==> src/rtl/control_smoother.sv <==
// Conditions seven 16-bit control words: synchronises the frame strobe, captures targets, and
// slews outputs toward them once per tick. Define CTRL_SMOOTH_EN for the filter; otherwise pass-through.
module control_smoother #(
    parameter int SHIFT       = 4,
    parameter int SYNC_STAGES = 2
) (
    input  logic        i_Clock,
    input  logic        i_Reset,
    input  logic        i_Data_Received,
    input  logic [15:0] i_Data0,
    input  logic [15:0] i_Data1,
    input  logic [15:0] i_Data2,
    input  logic [15:0] i_Data3,
    input  logic [15:0] i_Data4,
    input  logic [15:0] i_Data5,
    input  logic [15:0] i_Data6,
    input  logic        i_Tick,
    output logic [15:0] o_Data0,
    output logic [15:0] o_Data1,
    output logic [15:0] o_Data2,
    output logic [15:0] o_Data3,
    output logic [15:0] o_Data4,
    output logic [15:0] o_Data5,
    output logic [15:0] o_Data6,
    output logic        o_Update,
    output logic        o_Busy
);
    logic [15:0]            din   [7];
    logic [15:0]            out_q [7];
    logic [15:0]            out_d [7];
    logic [SYNC_STAGES-1:0] sync_q;
    logic                   edge_q;
    logic                   pending_q;
    logic                   pending_d;
    logic                   update_q;
    logic                   update_d;
    logic                   capture;
    logic                   rise;

    assign din[0] = i_Data0;
    assign din[1] = i_Data1;
    assign din[2] = i_Data2;
    assign din[3] = i_Data3;
    assign din[4] = i_Data4;
    assign din[5] = i_Data5;
    assign din[6] = i_Data6;

    assign o_Data0  = out_q[0];
    assign o_Data1  = out_q[1];
    assign o_Data2  = out_q[2];
    assign o_Data3  = out_q[3];
    assign o_Data4  = out_q[4];
    assign o_Data5  = out_q[5];
    assign o_Data6  = out_q[6];
    assign o_Update = update_q;

    // A new edge wins over a same-cycle capture so it is never lost.
    assign rise      = sync_q[SYNC_STAGES-1] & ~edge_q;
    assign pending_d = rise | (pending_q & ~capture);

    always_ff @(posedge i_Clock or posedge i_Reset) begin
        if (i_Reset) begin
            sync_q    <= '0;
            edge_q    <= 1'b0;
            pending_q <= 1'b0;
            update_q  <= 1'b0;
            for (int i = 0; i < 7; i++) out_q[i] <= '0;
        end else begin
            sync_q    <= {sync_q[SYNC_STAGES-2:0], i_Data_Received};
            edge_q    <= sync_q[SYNC_STAGES-1];
            pending_q <= pending_d;
            update_q  <= update_d;
            out_q     <= out_d;
        end
    end

`ifdef CTRL_SMOOTH_EN
    localparam logic [1:0] ST_IDLE  = 2'd0;
    localparam logic [1:0] ST_CALC  = 2'd1;
    localparam logic [1:0] ST_WRITE = 2'd2;
    localparam logic [1:0] ST_DONE  = 2'd3;

    logic [1:0]         state_q;
    logic [1:0]         state_d;
    logic [2:0]         chan_q;
    logic [2:0]         chan_d;
    logic [15:0]        step_q;
    logic [15:0]        step_d;
    logic [15:0]        target_q [7];
    logic [15:0]        target_d [7];
    logic               primed_q;
    logic               primed_d;
    logic signed [16:0] diff;
    logic signed [16:0] floor_step;

    // |step| never exceeds |diff|, so keeping 16 bits and adding modulo 2^16 is exact.
    assign diff       = $signed({1'b0, target_q[chan_q]}) - $signed({1'b0, out_q[chan_q]});
    assign floor_step = diff >>> SHIFT;
    assign o_Busy     = (state_q != ST_IDLE);

    always_comb begin
        state_d  = state_q;
        chan_d   = chan_q;
        step_d   = step_q;
        target_d = target_q;
        out_d    = out_q;
        primed_d = primed_q;
        update_d = 1'b0;
        capture  = 1'b0;
        case (state_q)
            ST_IDLE: begin
                if (pending_q) begin
                    capture  = 1'b1;
                    target_d = din;
                    if (!primed_q) begin
                        out_d    = din;
                        primed_d = 1'b1;
                        update_d = 1'b1;
                    end
                end else if (i_Tick && primed_q) begin
                    chan_d  = 3'd0;
                    state_d = ST_CALC;
                end
            end
            ST_CALC: begin
                // Small positive differences still creep up by one so the output lands exactly.
                if (diff != 17'sd0 && floor_step == 17'sd0) step_d = 16'd1;
                else                                        step_d = floor_step[15:0];
                state_d = ST_WRITE;
            end
            ST_WRITE: begin
                out_d[chan_q] = out_q[chan_q] + step_q;
                if (chan_q == 3'd6) begin
                    state_d = ST_DONE;
                end else begin
                    chan_d  = chan_q + 3'd1;
                    state_d = ST_CALC;
                end
            end
            default: begin
                update_d = 1'b1;
                state_d  = ST_IDLE;
            end
        endcase
    end

    always_ff @(posedge i_Clock or posedge i_Reset) begin
        if (i_Reset) begin
            state_q  <= ST_IDLE;
            chan_q   <= '0;
            step_q   <= '0;
            primed_q <= 1'b0;
            for (int i = 0; i < 7; i++) target_q[i] <= '0;
        end else begin
            state_q  <= state_d;
            chan_q   <= chan_d;
            step_q   <= step_d;
            primed_q <= primed_d;
            target_q <= target_d;
        end
    end
`else
    logic unused_cfg;

    always_comb begin
        capture  = pending_q;
        update_d = pending_q;
        out_d    = out_q;
        if (pending_q) out_d = din;
    end

    assign o_Busy     = 1'b0;
    assign unused_cfg = i_Tick ^ (SHIFT > 0);
`endif
endmodule

==> config.mk <==
export PLATFORM = ihp-sg13g2
export DESIGN_NAME = control_smoother
export DESIGN_NICKNAME = d
export VERILOG_FILES = /design/src/rtl/control_smoother.sv
export SDC_FILE = /design/constraint.sdc
export NUM_CORES = 1
export LEC_CHECK = 0
export ABC_AREA = 0
export BUFFER_PORTS_ARGS = -buffer_cell sg13g2_buf_2
export CORE_MARGIN = 20
export CORE_UTILIZATION = 35
export DETAILED_ROUTE_END_ITERATION = 10
export GPL_TIMING_DRIVEN = 0
export PLACE_DENSITY = 0.65
export SETUP_SLACK_MARGIN = 0.3
export SLEW_MARGIN = 20
export SYNTH_ARGS = -nofsm -noshare
export SYNTH_HDL_FRONTEND = slang
export SYNTH_SLANG_ARGS = --single-unit
==> constraint.sdc <==
create_clock -name i_Clock -period 3.4 [get_ports i_Clock]
set_input_delay 1.02 -clock i_Clock [delete_from_list [all_inputs] [get_ports i_Clock]]
set_output_delay 1.02 -clock i_Clock [all_outputs]
set_load 0.05 [all_outputs]
# --- Yosys cells after proc, flatten, opt, wreduce, memory -nomap -nowiden ---
# Cells that the tools add are included.
totals:
  in_bits: 116
  ff_bits: 117
  output_inout_bits: 114
  elab_cells: 13
op_classes:
  bitwise: 2
ops:
  columns: ["operator", "count"]
  rows:
  - ["AND 1 bit", 1]
  - ["NOT 1 bit", 1]

# --- Longest topological paths before layout ---
# Gate-level depths: netlist of run 1.
depth:
  ltp_word: 2
  ltp_mapped: 4
  mapped_depth_nobuf: 1

# --- Least setup slack after synthesis of run 1 ---
# No wires, ideal clock.
synth_path:
  kind: "reg-to-output"
  startpoint: "register out_q (netlist bit o_Data0[0])"
  endpoint: "output o_Data0[0]"
  t_arrival_ns: 0.294
  path_slack_ns: 2.086
  stages_incl_launch_ff: 1
  cell_sequence: "dfrbpq_1"
synth_rtl:
  columns: ["element", "line", "rtl"]
  rows:
  - ["start: declaration", "29", "logic [15:0] out_q [7];"]
  - ["start signal: assignment", "73", "out_q <= out_d;"]
  - ["end: declaration", "18", "output logic [15:0] o_Data0,"]
# No word-level cell between the ends.

# --- Final worst setup path of run 1 ---
layout_path:
  startpoint: "register out_q (netlist bit o_Data6[13])"
  endpoint: "output o_Data6[13]"
layout_rtl:
  columns: ["element", "line", "rtl"]
  rows:
  - ["end: declaration", "24", "output logic [15:0] o_Data6,"]
# No word-level cell between the ends.

==> insert_results.sql, run 1 <==
INSERT INTO impl_metrics (metric_group, metric, value, unit) VALUES
('critical_path', 'worst-endpoint-arrival', '0.71', 'ns'),
('logic_synthesis', 'synth_commonest_cells', 'dfrbpq_1, mux2_1, buf_16, buf_4', ''),
('global_route', 'overflow_left_after_global_routing', '0', ''),
('place', 'place_ws', '1.348', 'ns'),
('clock_network', 'post_cts_resize_count', '0', ''),
('detailed_routing', 'routed_via_density', '5.235', ''),
('power_and_ir_drop', 'finalPower', '4.790', 'mW'),
('critical_path', 'reg2reg_path_depth', '6', ''),
('clock_network', 'clkSlewWorstSetupHoldPaths', '0.03', 'ns'),
('logic_synthesis', 'syn-mean-instance-area', '33.61', 'sq um'),
('detailed_routing', 'postRouteWirelength', '19.32', 'mm'),
('global_route', 'grt_first_pass_wirelength', '27.89', 'mm'),
('die', 'core', '22570', 'sq um'),
('die', 'floorplan.io_pins', '230', ''),
('critical_path', 'crit_path_start', 'o_Data6[13]', ''),
('die', 'die_w', '193.7', 'um'),
('final_layout', 'utilization', '53.72', '%'),
('detailed_routing', 'drt-initial-drc-count', '80', ''),
('sta', 'setup_repair_after_global_routing_missed_its_margin', 'no', ''),
('place', 'gp_congestion', '0.5915', ''),
('sta', 'totalNegativeSetupSlack', '0', 'ns'),
('clock_network', 'post_cts.repair.setup_buffers', '0', ''),
('logic_synthesis', 'synthDistinctLibCells', '9', ''),
('critical_path', 'cp_num_buf_inv', '1', ''),
('status', 'violated_checks', 'fanout limit', ''),
('logic_synthesis', 'synth.yosys.seq_area_share', '69.32', '%'),
('sta', 'finalHoldViolCount', '0', ''),
('sta', 'fin_skew', '0.003362', 'ns'),
('clock_network', 'cts.hold.buffers_added', '0', ''),
('final_layout', 'filler_cell_count', '1138', ''),
('power_and_ir_drop', 'power.ir.vdd_worst', '0.003355', 'V'),
('sta', 'max_freq', '0.5770', 'GHz'),
('die', 'chipHeight', '193.7', 'um'),
('critical_path', 'worst-path-max-fanout', '2', ''),
('critical_path', 'critical_path_depth', '1', ''),
('critical_path', 'path_cells', 'buf_2', ''),
('clock_network', 'worstSkewPairLatency', '0.36', 'ns'),
('clock_network', 'tritoncts_num_sinks', '117', ''),
('die', 'floorplan.initialDensity', '36.63', '%'),
('global_route', 'globalRouteTotalUtil', '6.939', '%'),
('global_route', 'grt_pass1_vias', '3529', ''),
('sta', 'layout_min_cycle_time', '1.733', 'ns'),
('critical_path', 'setup.worst_path.end_class', 'output pin', ''),
('die', 'die_area', '37520', 'sq um'),
('sta', 'pins_over_their_fanout_limit', '1', ''),
('critical_path', 'cpMaxStageDelayCell', 'dfrbpq_1', ''),
('detailed_routing', 'dr_total_vias', '2958', ''),
('logic_synthesis', 'ys_dominant_reg_cell', 'dfrbpq_1', ''),
('sta', 'number_of_setup_violations_in_the_final_report', '0', ''),
('global_route', 'initial_antenna_violation_count', '0', ''),
('logic_synthesis', 'synth.net_count', '362', ''),
('hold_path', 'hp-start', 'sync_q[0]', ''),
('detailed_routing', 'ant_nets', '0', ''),
('power_and_ir_drop', 'p_leak', '778.7', 'nW'),
('critical_path', 'rr_startpoint', 'capture', ''),
('final_layout', 'finalNetCount', '672', ''),
('sta', 'post-route-worst-setup-slack', '1.667', 'ns'),
('detailed_routing', 'firstDrtPassIters', '3', ''),
('logic_synthesis', 'postSynthRegisterBits', '117', ''),
('clock_network', 'clock_tree.htree_level_count', '5', ''),
('clock_network', 'cts_buffers', '49', ''),
('critical_path', 'critical_path.reg2reg.endpoint', 'o_Data1[2]', ''),
('critical_path', 'critical_path.startpoint_type', 'flop', ''),
('place', 'detailed_place_hpwl', '15.34', 'mm'),
('place', 'io_buffers', '227', ''),
('status', 'outcome', 'finished, violations left', ''),
('critical_path', 'criticalPathCategory', 'reg2out', ''),
('critical_path', 'cp-endpoint', 'o_Data6[13]', ''),
('clock_network', 'cts.path.max_buffers', '3', ''),
('hold_path', 'min-delay-path-class', 'reg2reg', ''),
('logic_synthesis', 'synthesis.instances', '246', '');
## per-stage QoR
stage | std cells | hold slack (ns) | cell area [sq um]
4_1_cts | 565 | 0.1814 | 12130
3_5_place_dp | 505 | 0.1881 | 10560
2_1_floorplan | 246 | 0.1836 | 8270
5_1_grt | 565 | 0.1924 | 12130
3_3_place_gp | 473 | 0.1850 | 10330
6_report | 565 | 0.1886 | 12130
## cell type report
class / instances / area, sq um / area share, %
clock buffer: 49 / 1504 / 12.40
multi-input combinational: 113 / 2041 / 16.83
timing repair buffer: 259 / 2292 / 18.90
inverter: 1 / 7.258 / 0.05985
sequential: 117 / 5732 / 47.27
clock inverter: 11 / 59.88 / 0.4938
tie: 1 / 7.258 / 0.05985
buffer: 14 / 482.6 / 3.980
## sequential cells by signal, summed over array words and instances, names as in the netlist
name and cells:
o_Data0 16, o_Data1 16, o_Data2 16, o_Data3 16
o_Data4 16, o_Data5 16, o_Data6 16, sync_q 2
capture 1, edge_q 1, o_Update 1
## metal layers
layer | wire length (um) | track usage [%] | vias to the layer above
Metal3 | 9282 | 12.00 | 2
Metal2 | 10030 | 16.17 | 1354
Metal4 | 2 | 0 | 0
Metal1 | - | - | 1602
Metal5 | 0 | 0 | -
## worst min path at each step
| stage | end | slack, ns | cells past startpoint |
|---|---|---|---|
| floorplan | sync_q[1] | 0.18 | 0 |
| global placement | sync_q[1] | 0.18 | 0 |
| detailed placement | sync_q[1] | 0.19 | 0 |
| CTS | sync_q[1] | 0.18 | 0 |
| global route | sync_q[1] | 0.19 | 0 |
| finish | sync_q[1] | 0.19 | 0 |
## where the power goes
part           switching [mW]  internal, mW  total [mW]
Clock                   0.534          1.40        1.94
Combinational           0.454         0.267       0.721
Sequential             0.0619          2.07        2.13
Total                    1.05          3.74        4.79
## kinds of logic after synthesis
logic type,share of synthesized area (%)
flip-flops,69.32
multiplexers,24.58
buffers and inverters,5.903
AND/OR/NAND/NOR,0.1097
other,0.08778
## placed cells by master, fill, tap and decap left out, drive strengths merged
| cell | count |
|---|---|
| dfrbpq | 117 |
| mux2 | 112 |
| tielo | 1 |
| nor2b | 1 |
| buf | 322 |
| inv | 12 |
Power figures use the tool's default switching activity.
==> inputs of run 2 (changes only) <==
Settings changed: PLACE_DENSITY 0.65 to unset.
Clock period 3.4 ns to 1.7 ns, I/O delays scaled along.
==> run 2 against run 1 <==
Against the previous run:
- the run still ends with fanout limit unresolved
- first-iteration DRC count is 10% higher
- final area is 0.18% higher
- global-route usage is 0.17 points lower
- hold slack better by 0.0018 ns
- critical path type is now in2async
- critical endpoint is now o_Data0[3]
- total power is 100% higher
- non-clock buffer count is 1 higher
- critical path depth is 6 higher
- clock power is 99% higher
- setup slack worse by 1.2 ns
- via count is 1.0% lower
- register-to-register slack worse by 1.2 ns
- routed wire length is 1.3% lower
==> insert_results.sql, run 2 (synthesis results as in run 1) <==
INSERT INTO impl_metrics (metric_group, metric, value, unit) VALUES
('status', 'outcome', 'finished, violations left', ''),
('status', 'violated_checks', 'fanout limit', ''),
('flow_run', 'max_cap_violations', '0', ''),
('critical_path', 'reg2reg_setup_slack', '0.47', 'ns'),
('detailed_routing', 'length_of_routed_wiring_on_metal2', '10.21', 'mm'),
('detailed_routing', 'highest-signal-layer', 'Metal4', ''),
('critical_path', 'worst_ep_required_time', '1.91', 'ns'),
('sta', 'finalHoldViolCount', '0', ''),
('sta', 'layout_min_cycle_time', '1.238', 'ns'),
('sta', 'max_freq', '0.8077', 'GHz'),
('critical_path', 'rr_startpoint', 'capture', ''),
('place', 'post-place-cells', '506', ''),
('detailed_routing', 'firstDrtPassIters', '4', ''),
('global_route', 'grt_pass1_vias', '3445', ''),
('detailed_routing', 'postRouteWirelength', '19.07', 'mm'),
('clock_network', 'cts.path.max_buffers', '3', ''),
('die', 'floorplan.initialDensity', '36.63', '%'),
('detailed_routing', 'dr_total_vias', '2927', ''),
('clock_network', 'cts_buffers', '49', ''),
('clock_network', 'cts_tree', 'done', ''),
('sta', 'pins_over_their_fanout_limit', '1', ''),
('final_layout', 'most-common-layout-cells', 'buf_2, dfrbpq_1, mux2_1', ''),
('power_and_ir_drop', 'p_leak', '779.7', 'nW'),
('global_route', 'initial_antenna_violation_count', '0', ''),
('power_and_ir_drop', 'finalPower', '9.566', 'mW'),
('clock_network', 'tritoncts_num_sinks', '117', ''),
('detailed_routing', 'wl_metal4', '71', 'um'),
('sta', 'fin_skew', '0.003595', 'ns'),
('clock_network', 'post_cts.repair.setup_buffers', '0', ''),
('die', 'floorplan.io_pins', '230', ''),
('critical_path', 'worst-endpoint-arrival', '1.45', 'ns'),
('final_layout', 'final_instance_count_without_filler_cells', '566', ''),
('critical_path', 'critical_path.reg2reg.endpoint', 'o_Data1[0]', ''),
('die', 'die_w', '193.7', 'um'),
('critical_path', 'cp-endpoint', 'o_Data0[3]', ''),
('die', 'core', '22570', 'sq um'),
('final_layout', 'post_route_cells_drive_above_1_share', '51.77', '%'),
('critical_path', 'setup.worst_path.end_class', 'async pin', ''),
('clock_network', 'clkSlewWorstSetupHoldPaths', '0.02', 'ns'),
('sta', 'totalNegativeSetupSlack', '0', 'ns'),
('die', 'placement_row_count', '39', ''),
('power_and_ir_drop', 'power.ir.vdd_worst', '0.005647', 'V'),
('critical_path', 'critical_path.startpoint_type', 'primary input', ''),
('global_route', 'grt_start_max_net_pins', '17', ''),
('detailed_routing', 'routed_via_density', '5.171', ''),
('place', 'detailed_place_hpwl', '15.42', 'mm'),
('global_route', 'grt_first_pass_wirelength', '26.87', 'mm'),
('die', 'chipHeight', '193.7', 'um'),
('die', 'die_area', '37520', 'sq um'),
('global_route', 'overflow_left_after_global_routing', '0', ''),
('critical_path', 'crit_path_start', 'i_Reset', ''),
('sta', 'slew-limit-headroom', '90.13', '%'),
('final_layout', 'insertedDiodeCount', '0', ''),
('clock_network', 'clk_root_buf', 'buf_8', ''),
('place', 'io_buffers', '227', ''),
('detailed_routing', 'drt-initial-drc-count', '88', ''),
('final_layout', 'finalNetCount', '673', ''),
('critical_path', 'worst-path-max-fanout', '8', ''),
('sta', 'timing_worst_slew_pin_value', '0.2476', 'ns'),
('hold_path', 'min-delay-path-class', 'reg2reg', ''),
('final_layout', 'synthToLayoutAreaGrowth', '46.92', '%'),
('power_and_ir_drop', 'powerDensity', '787.5', 'nW/um^2'),
('detailed_routing', 'route.detailed.drc', '0', ''),
('sta', 'setup_repair_after_global_routing_missed_its_margin', 'no', ''),
('sta', 'timing_max_transition_violations_final', '0', ''),
('clock_network', 'worstSkewPairLatency', '0.36', 'ns'),
('place', 'gp_congestion', '0.5898', ''),
('detailed_routing', 'ant_nets', '0', ''),
('detailed_routing', 'metal3_wirelength_from_detailed_routing', '8.792', 'mm'),
('clock_network', 'cts.hold.buffers_added', '0', ''),
('critical_path', 'criticalPathCategory', 'in2async', ''),
('detailed_routing', 'wl_cell', '33.69', 'um'),
('die', 'tap-cell-count', '0', ''),
('critical_path', 'reg2reg_path_depth', '6', ''),
('global_route', 'globalRouteTotalUtil', '6.765', '%'),
('final_layout', 'final_common_cell', 'buf_2', ''),
('sta', 'post-route-period-util', '72.83', '%'),
('clock_network', 'clock_tree.htree_level_count', '5', ''),
('sta', 'number_of_setup_violations_in_the_final_report', '0', '');
## run 2: repair_timing
item	in CTS	in global routing
gates resized for setup	3	1
endpoints found under the setup margin	83	12
hold endpoints to repair	0	0
## run 2: worst min-delay path by stage
stage	depth (start not counted)	to	slack [ns]	start
floorplan	0	sync_q[1]	0.18	sync_q[0]
global placement	0	sync_q[1]	0.19	sync_q[0]
detailed placement	0	sync_q[1]	0.18	sync_q[0]
CTS	0	sync_q[1]	0.19	sync_q[0]
global route	0	sync_q[1]	0.19	sync_q[0]
finish	0	sync_q[1]	0.19	sync_q[0]
## run 2: cell type report
type                       instances  area (sq um)
fill                            1142         10430
clock buffer                      49          1504
inverter                           1         10.89
multi-input combinational        113          2041
tie                                1         7.258
sequential                       117          5732
clock inverter                    11         59.88
buffer                            14         482.6
timing repair buffer             260          2310
## run 2: worst max-delay path: stages
cell,delay [ns]
buf_2,0.07
inv_4,0.02
buf_1,0.11
buf_1,0.16
buf_1,0.20
buf_2,0.19
buf_2,0.17
## run 2: where the power goes
part | internal (mW) | switching [mW] | total, mW
Sequential | 4.14 | 0.120 | 4.26
Combinational | 0.531 | 0.906 | 1.44
Clock | 2.80 | 1.07 | 3.87
## run 2: stage by stage
stage               utilization [%]  setup WS, ns  cell area, sq um  hold slack (ns)
floorplan                         -        0.4757              8274           0.1836
global placement              45.78        0.1758             10330           0.1862
detailed placement            46.84      -0.08815             10570           0.1842
CTS                           53.81        0.3411             12150           0.1904
global route                  53.81        0.3330             12150           0.1932
finish                        53.81        0.4619             12150           0.1904
## run 2: per-layer routing
layer / global-route usage, % / vias to the layer above
Metal1: - / 1602
Metal2: 16.36 / 1319
Metal3: 11.23 / 6
Metal4: 0 / 0
Metal5: 0 / -
==> inputs of run 3 (changes only) <==
Settings changed: PLACE_DENSITY set to 0.65.
Clock period 1.7 ns to 1.1 ns, I/O delays scaled along.
==> run 3 against run 2 <==
Against the previous run:
- the flow still finishes with violations (fanout limit)
- clock-buffer cell count stayed put
- flip-flop and latch count did not move
- via count up 18%
- non-clock buffer count grew 99
- total power is 71% higher
- first-iteration DRC count increased by 58%
- register-to-register slack worse by 0.23 ns
- largest cell class is now buffers
==> insert_results.sql, run 3 (synthesis results as in run 1) <==
INSERT INTO impl_metrics (metric_group, metric, value, unit) VALUES
('detailed_routing', 'drt-initial-drc-count', '139', ''),
('final_layout', 'synthToLayoutAreaGrowth', '87.60', '%'),
('power_and_ir_drop', 'finalPower', '16.39', 'mW'),
('power_and_ir_drop', 'power.ir.vdd_worst', '0.02347', 'V'),
('detailed_routing', 'routed_via_density', '5.177', ''),
('detailed_routing', 'firstDrtPassIters', '3', ''),
('die', 'core', '22570', 'sq um'),
('power_and_ir_drop', 'p_sw', '3.614', 'mW'),
('global_route', 'grt_first_pass_wirelength', '32.90', 'mm'),
('status', 'outcome', 'finished, violations left', ''),
('global_route', 'overflow_left_after_global_routing', '0', ''),
('critical_path', 'cpMaxStageDelayCell', 'dfrbpq_2', ''),
('place', 'dpl-instance-area', '10570', 'sq um'),
('critical_path', 'cp_num_buf_inv', '1', ''),
('detailed_routing', 'route.detailed.drc', '0', ''),
('clock_network', 'clock_tree.htree_level_count', '5', ''),
('clock_network', 'clkSlewWorstSetupHoldPaths', '0.02', 'ns'),
('power_and_ir_drop', 'pwr-share-clk', '36.9', '%'),
('critical_path', 'worst-endpoint-arrival', '0.66', 'ns'),
('final_layout', 'final_common_cell', 'buf_8', ''),
('clock_network', 'cts_buffers', '49', ''),
('sta', 'pins_over_their_fanout_limit', '1', ''),
('final_layout', 'design_area', '15510', 'sq um'),
('sta', 'setup_repair_after_global_routing_missed_its_margin', 'yes', ''),
('power_and_ir_drop', 'powerDensity', '1057', 'nW/um^2'),
('die', 'die_area', '37520', 'sq um'),
('flow_run', 'max_cap_violations', '0', ''),
('sta', 'post-route-period-util', '89.99', '%'),
('final_layout', 'final_instance_count_without_filler_cells', '665', ''),
('sta', 'timing_worst_slew_pin_value', '0.2364', 'ns'),
('die', 'die_w', '193.7', 'um'),
('global_route', 'globalRouteTotalUtil', '8.245', '%'),
('power_and_ir_drop', 'power.share.combinational', '21.1', '%'),
('place', 'io_buffers', '227', ''),
('critical_path', 'reg2reg_setup_slack', '0.24', 'ns'),
('power_and_ir_drop', 'power_frac_seq', '42.0', '%'),
('final_layout', 'finalNetCount', '772', ''),
('clock_network', 'cts_tree', 'done', ''),
('final_layout', 'utilization', '68.72', '%'),
('sta', 'timing_max_transition_violations_final', '0', ''),
('sta', 'slew-limit-headroom', '90.57', '%'),
('final_layout', 'most-common-layout-cells', 'buf_8, buf_2, dfrbpq_2', ''),
('sta', 'fin_skew', '0.005389', 'ns'),
('critical_path', 'slowest_delay', '0.20', 'ns'),
('sta', 'number_of_setup_violations_in_the_final_report', '0', ''),
('clock_network', 'clk_root_buf', 'buf_8', ''),
('detailed_routing', 'ant_nets', '0', ''),
('final_layout', 'post_route_cells_drive_above_1_share', '66.02', '%'),
('final_layout', 'insertedDiodeCount', '0', ''),
('global_route', 'grt_pass1_vias', '3917', ''),
('status', 'violated_checks', 'fanout limit', ''),
('critical_path', 'crit_path_max_delay_family', 'flip-flops', ''),
('critical_path', 'critical_path.startpoint_type', 'flop', ''),
('detailed_routing', 'dr_total_vias', '3443', ''),
('critical_path', 'worst_ep_required_time', '0.77', 'ns'),
('die', 'floorplan.initialDensity', '36.63', '%'),
('clock_network', 'worstSkewPairLatency', '0.37', 'ns'),
('sta', 'max_freq', '1.010', 'GHz'),
('power_and_ir_drop', 'p_leak', '676.1', 'nW'),
('die', 'tap-cell-count', '0', ''),
('place', 'gp_congestion', '0.6027', ''),
('critical_path', 'setup.worst_path.end_class', 'output pin', ''),
('power_and_ir_drop', 'power.share.switching', '22.05', '%'),
('die', 'placement_row_count', '39', ''),
('sta', 'layout_min_cycle_time', '0.9899', 'ns'),
('clock_network', 'cts.hold.buffers_added', '0', ''),
('detailed_routing', 'postRouteWirelength', '23.71', 'mm'),
('clock_network', 'cts.path.max_buffers', '3', ''),
('critical_path', 'path_cells', 'buf_8', ''),
('place', 'detailed_place_hpwl', '15.64', 'mm'),
('hold_path', 'min-delay-path-class', 'in2reg', ''),
('global_route', 'initial_antenna_violation_count', '0', ''),
('die', 'chipHeight', '193.7', 'um'),
('die', 'floorplan.io_pins', '230', ''),
('global_route', 'grt_start_max_net_pins', '17', ''),
('sta', 'finalHoldViolCount', '0', ''),
('clock_network', 'tritoncts_num_sinks', '117', ''),
('critical_path', 'worst-path-max-fanout', '2', ''),
('power_and_ir_drop', 'cellInternalPower', '12.78', 'mW'),
('critical_path', 'criticalPathCategory', 'reg2out', ''),
('detailed_routing', 'wl_cell', '35.65', 'um'),
('place', 'post-place-cells', '505', '');
run 3: cell types whose count changed in the layout (fill, tap and decap cells not counted):
| cell | previous run | this run |
|---|---|---|
| buf_8 | 34 | 154 |
| dfrbpq_1 | 117 | 3 |
| dfrbpq_2 | 0 | 114 |
| buf_2 | 229 | 127 |
| buf_1 | 31 | 98 |
| buf_16 | 25 | 43 |
| buf_4 | 4 | 0 |
| inv_4 | 1 | 0 |
| inv_8 | 0 | 1 |
run 3: power by group through the flow:
stage / Sequential [mW] / Combinational, mW / Clock (mW)
detailed placement: 6.63 / 2.26 / 0
global route: 6.93 / 3.58 / 6.34
finish: 6.89 / 3.45 / 6.05
floorplan: 7.57 / 0.513 / 0
global placement: 6.61 / 2.20 / 0
CTS: 6.87 / 3.28 / 6.07
run 3: layout make-up:
type | instances | area (sq um)
inverter | 1 | 18.14
clock buffer | 49 | 1504
clock inverter | 11 | 59.88
timing repair buffer | 359 | 5389
fill | 873 | 7062
sequential | 117 | 5939
buffer | 14 | 553.4
tie | 1 | 7.258
multi-input combinational | 113 | 2041
run 3: path summary, 6_finish.rpt:
path | start | to | depth (start not counted)
setup / recovery | o_Data4[1] | o_Data4[1] | 1
hold / removal | i_Data_Received | sync_q[0] | 1
setup reg to reg | capture | o_Data3[5] | 6
hold reg to reg | sync_q[0] | sync_q[1] | 0
max in group asynchronous | i_Reset | o_Data3[0] | 5
min in group asynchronous | i_Reset | o_Data6[3] | 3
run 3: repair_timing:
action	4_1_cts	5_1_grt
setup buffers	67	33
hold endpoints to repair	0	0
endpoints found under the setup margin	281	215
resized for setup	400	26
run 3: stage by stage:
| step | setup slack [ns] | TNS, ns | hold slack (ns) |
|---|---|---|---|
| 2_1_floorplan | 0.3431 | 0 | 0.1836 |
| 3_3_place_gp | 0.08799 | 0 | 0.1847 |
| 3_5_place_dp | -0.6412 | -52.72 | 0.1845 |
| 4_1_cts | 0.09393 | 0 | 0.04104 |
| 5_1_grt | 0.06617 | 0 | 0.02724 |
| 6_report | 0.1101 | 0 | 0.05500 |
run 3: layer usage:
metal | up-vias | GRT usage [%] | wire length [um]
Metal3 | 25 | 12.14 | 9428
Metal4 | 0 | 0 | 113
Metal2 | 1625 | 21.92 | 14170
Metal5 | - | 0 | 0
Metal1 | 1793 | - | -
